File: src/rtl/spi_mem_ctrl.sv
// spi_mem_ctrl: SPI frame sequencer + byte memory (rx_data/rx_valid in; tx_data/tx_valid, busy, err out)
module spi_mem_ctrl #(
  parameter int ADDR_W = 8,
  parameter int MEM_DEPTH = 256,
  parameter bit AUTO_INC = 1'b1
) (
  input  logic              clk,
  input  logic              rst,
  input  logic [ADDR_W+1:0] rx_data,
  input  logic              rx_valid,
  output logic [7:0]        tx_data,
  output logic              tx_valid,
  output logic              busy,
  output logic              err
);
  localparam int AW = $clog2(MEM_DEPTH);
  typedef enum logic [1:0] {IDLE, EXEC, RESP} state_t;
  state_t state, state_n;
  logic [7:0] mem [MEM_DEPTH];
  logic [1:0] cmd_q;
  logic [ADDR_W-1:0] pay_q;
  logic [AW-1:0] wr_addr, rd_addr;
  logic wr_ok, rd_ok, rxv_q, accept, range_ok, exec;
  assign accept = rx_valid & ~rxv_q;
  assign range_ok = (pay_q >> AW) == '0;
  assign exec = state == EXEC;
  assign busy = state != IDLE;
  always_ff @(posedge clk or posedge rst)
    if (rst) state <= IDLE;
    else state <= state_n;
  always_comb begin
    state_n = IDLE;
    state_n = state == IDLE ? (accept ? EXEC : IDLE) :
              (exec && cmd_q == 2'b11 && rd_ok) ? RESP : IDLE;
  end
  always_ff @(posedge clk or posedge rst)
    if (rst) begin
      rxv_q <= 1'b1;
      cmd_q <= '0;
      pay_q <= '0;
      wr_addr <= '0;
      rd_addr <= '0;
      wr_ok <= 1'b0;
      rd_ok <= 1'b0;
      tx_data <= '0;
      tx_valid <= 1'b0;
      err <= 1'b0;
    end else begin
      rxv_q <= rx_valid;
      tx_valid <= 1'b0;
      err <= accept & busy;
      if (state == IDLE && accept) {pay_q, cmd_q} <= rx_data;
      if (exec)
        case (cmd_q)
          2'b00: if (range_ok) begin
            wr_addr <= pay_q[AW-1:0];
            wr_ok <= 1'b1;
          end else err <= 1'b1;
          2'b01: if (wr_ok) begin
            if (AUTO_INC) wr_addr <= wr_addr + AW'(1);
          end else err <= 1'b1;
          2'b10: if (range_ok) begin
            rd_addr <= pay_q[AW-1:0];
            rd_ok <= 1'b1;
          end else err <= 1'b1;
          default: if (rd_ok) begin
            tx_data <= mem[rd_addr];
            tx_valid <= 1'b1;
            if (AUTO_INC) rd_addr <= rd_addr + AW'(1);
          end else err <= 1'b1;
        endcase
    end
  always_ff @(posedge clk)
    if (exec && cmd_q == 2'b01 && wr_ok) mem[wr_addr] <= pay_q[7:0];
endmodule
File: config.mk
export PLATFORM = ihp-sg13g2
export DESIGN_NAME = spi_mem_ctrl
export DESIGN_NICKNAME = d
export VERILOG_FILES = /design/src/rtl/spi_mem_ctrl.sv
export SDC_FILE = /design/constraint.sdc
export NUM_CORES = 2
export LEC_CHECK = 0
export BUFFER_PORTS_ARGS = -buffer_cell sg13g2_buf_2
export CAP_MARGIN = 20
export CORE_ASPECT_RATIO = 1.25
export CORE_UTILIZATION = 30
export CTS_CLUSTER_DIAMETER = 50
export DETAILED_ROUTE_END_ITERATION = 10
export SKIP_LAST_GASP = 1
export SLEW_MARGIN = 30
export SYNTH_ARGS = -nofsm -noshare
export SYNTH_HDL_FRONTEND = slang
export SYNTH_SLANG_ARGS = --single-unit
File: constraint.sdc
create_clock -name clk -period 2.2 [get_ports clk]
set_clock_uncertainty 0.05 [all_clocks]
set_input_delay 0.44 -clock clk [delete_from_list [all_inputs] [get_ports clk]]
set_output_delay 0.44 -clock clk [all_outputs]
set_load 0.005 [all_outputs]
==> impl_metrics.toml <==
[critical_path]
critPathTopFamily = "buffers and inverters"
timing.rr.end = "tx_data[4]"
cp-startpoint = "rd_addr[3]"
critical_path.endpoint_type = "flip-flop"
critical_path.startpoint_type = "flip-flop"
r2r.worst_path.cells = 12
r2r_setup_slack_ns = -0.03
cp.depth = 12
critical_path.slowest_cell = "sg13g2_dfrbpq_1"
path_common_cell = "sg13g2_buf_4"
r2r_start = "rd_addr[3]"
worstPathCellList = "buf_4 > buf_2 > buf_4 > nor3_2 > or4_1 > nand4_1 > buf_2 > nand4_1 > o21ai_1 > buf_4 > nor4_2 > a21oi_1"
critical_path_buf_inv_count = 5
critPathArrivalTime_ns = 2.50
setup.worst_path.class = "reg -> reg"
cp_max_fo = 7
worstPathRequired_ns = 2.47
worst_path_largest_cell_delay_ns = 0.28
crit_path_end = "tx_data[4]"

[clock_tree]
worstSkewPairLatency_ns = 0.45
cts.clk_slew.worst_paths_ns = 0.03
clock-sinks = 2088
cts-root-to-sink-buffers = 4
root_cell_of_the_clock_tree = "sg13g2_buf_16"
num_cts_buffers = 365
cts_tree = "built"
h_tree_levels = 6

[sta]
finalSetupViolCount = 2
worst_max_slew_margin_expressed_relative_to_the_limit_pct = 72.1
max_clock_freq_mhz = 449
timing.setup.tns_ns = -0.0423
min_period_over_period_pct = 101
timing_max_transition_violations_final = 0
pins_over_their_fanout_limit = 1
hold_viol_final = 0
holdWs_ns = 0.263
final.min_clock_period_ns = 2.23
worst_pin_slew_ns = 0.700
post-route-worst-setup-slack_ns = -0.0263
setup_repair_after_global_routing_missed_its_margin = "true"

[grt]
grt_overflow_total = 0
antenna_found_initial = 8
grt_use_total_pct = 8.04
grt_first_pass_wirelength_mm = 604
via_count_of_the_first_global_routing_pass = 67046
pin_count_of_the_biggest_net_entering_global_routing = 9

[floorplan]
floorplan.rows = 230
die_h_um = 908
coreArea_mm2 = 0.607
taps = 0
io_pins = 24
floorplan.initialDensity_pct = 30.1
floorplan.die.width_um = 733
die_area_mm2 = 0.666

[placement]
dp_cells = 9500
buffer_ports.inserted = 23
place_congestion = 0.532
dp_slack_ns = -0.249
detailedPlacementHpwl_mm = 326

[drt]
top_layer_used = "Metal5"
number_of_vias_per_cell_after_detailed_routing = 6.37
drt_wl_total_mm = 431
ant_nets = 0
drt_metal2_wl_mm = 228
detail_route.wl_per_cell_um = 43.0
route.vias.total = 63854
first_iter_violations = 4195
routed_length_on_metal3_mm = 176
dr_wl_metal4_mm = 27.2
drt-pass1-iter-count = 5
detail_route.drc_violations = 0

[yosys]
synthDominantAreaCellType = "sg13g2_dfrbpq_1"
synth_largest_type_area_fraction_pct = 55.9
post_synth_num_cell_types = 36
synth_seq_area_share_pct = 55.9
synth.ff_latch_count = 2088
post_synthesis_average_cell_area_um2 = 26.4
mappedNetlistArea_mm2 = 0.183
compound_cell_area_share_of_the_yosys_netlist_pct = 2.22
leading_post_synthesis_cells_by_cell_area = "sg13g2_dfrbpq_1, sg13g2_mux2_1, sg13g2_mux4_1, sg13g2_buf_4, sg13g2_buf_8"
dominant_combinational_cell_family_by_area_after_synthesis = "multiplexers"
syn-instance-count = 6921
multiplexer_share_of_the_synthesized_area_pct = 30.8
yosysWarnings = 1
post_synth_and_or_nand_nor_area_fraction_pct = 4.69
synth_xor_area_share_pct = 0

[final_layout]
final_common_cell = "sg13g2_mux2_1"
area_delta_synth_final_pct = 21.1
drive_above_1_share_pct = 13.0
area_taken_by_flip_flops_and_latches_mm2 = 0.102
layout.cells.non_filler = 10029
fillers = 36070
total_area_of_multi_input_combinational_cells_mm2 = 0.0691
mostFrequentLayoutCells = "sg13g2_mux2_1, sg13g2_dfrbpq_1, sg13g2_tiehi, sg13g2_buf_1, sg13g2_mux4_1"
nNetsFinal = 9905

[flow_run]
drv.max_cap_violation_count = 0

[power]
power_density_mw_per_mm2 = 552
vdd.ir_drop.worst_mv = 17.9
power.static_leakage_nw = 25700

[outcome]
failed_checks = "fanout limit, setup timing"
run_status = "finished with violations"

[worst_hold_path]
timing.hold.worst.class = "reg -> reg"
-- layout make-up --
cell class / instances / share of cell area [%]
antenna: 5 / 0.0123
clock buffer: 417 / 8.41
clock inverter: 82 / 0.258
inverter: 24 / 0.0631
multi-input combinational: 3984 / 31.2
sequential: 2088 / 46.2
tie: 2048 / 6.71
timing repair buffer: 1381 / 7.13
-- repair_timing --
action,in CTS,in global routing
hold endpoints to repair,12,0
setup endpoints to repair,8,140
gates resized for setup,41,72
pin swaps,18,35
hold buffers,11,0
setup buffers,6,11
-- synth_stat cells --
cell and number:
sg13g2_mux2_1 2149, sg13g2_dfrbpq_1 2088, sg13g2_mux4_1 456, sg13g2_buf_4 298, sg13g2_nand2_1 278, sg13g2_buf_1 261
sg13g2_nand2b_1 175, sg13g2_buf_8 171, sg13g2_o21ai_1 167, sg13g2_nor2_1 138, sg13g2_nand3_1 124, sg13g2_nor2_2 87
sg13g2_buf_2 86, sg13g2_a22oi_1 84, sg13g2_a21oi_1 75, sg13g2_a221oi_1 55, sg13g2_nand4_1 37, sg13g2_and2_1 33
sg13g2_nor3_1 33, sg13g2_or2_1 24, sg13g2_inv_1 23, sg13g2_nor2b_1 18, sg13g2_a21o_1 12, sg13g2_buf_16 8
sg13g2_nand2_2 8, sg13g2_and4_1 7, sg13g2_or4_1 7, sg13g2_or3_1 5, sg13g2_and3_1 4, sg13g2_nor4_1 3
sg13g2_nor3_2 2, sg13g2_inv_4 1, sg13g2_nand3b_1 1, sg13g2_nor2b_2 1, sg13g2_nor4_2 1, sg13g2_tiehi 1
-- logic make-up after synthesis --
logic type / after synthesis
buf+inv: 848
simple gates: 986
flops: 2088
mux: 2605
other cells: 1
compound gates: 393
-- layer usage --
layer	GRT usage (%)	up-vias
Metal1	-	31262
Metal2	19.8	30628
Metal3	12.0	1896
Metal4	1.09	68
Metal5	0.0137	-
-- state kept, by name, indices dropped and copies added (netlist names) --
signal	cells
rd_addr	8
err	1
pay_q	8
rd_ok	1
mem	2048
rxv_q	1
state	2
cmd_q	2
wr_addr	8
tx_data	8
wr_ok	1
-- worst min path at each step --
stage / from / to / cells past startpoint
after floorplan: tx_data[7] / tx_data[7] / 2
after global placement: tx_data[6] / tx_data[6] / 2
after detailed placement: tx_data[6] / tx_data[6] / 2
after CTS: rst / cmd_q[0] / 2
after global routing: rst / cmd_q[0] / 2
final: mem[203][6] / mem[203][6] / 1
-- worst register-to-register path: cells and delay by family, from the launching register on --
family | cells | stage delay (ns)
AOI/OAI and AO/OA | 2 | 0.26
buffers and inverters | 5 | 0.91
DFF | 1 | 0.28
and+or+nand+nor | 5 | 0.61
-- power by group --
part | switching (mW) | internal [mW]
Combinational | 14.1 | 14.5
Sequential | 0.598 | 52.8
Clock | 13.0 | 27.2
Total | 27.7 | 94.5
-- stage by stage --
step,total power [mW],utilization (%),instance area (um^2)
after floorplan,72.3,-,198000
after global placement,81.2,33.1,201000
after detailed placement,81.4,33.1,201000
after CTS,121,36.4,221000
after global routing,125,36.5,221000
final,122,36.5,221000
No activity file was read; power rests on OpenSTA's default activity.
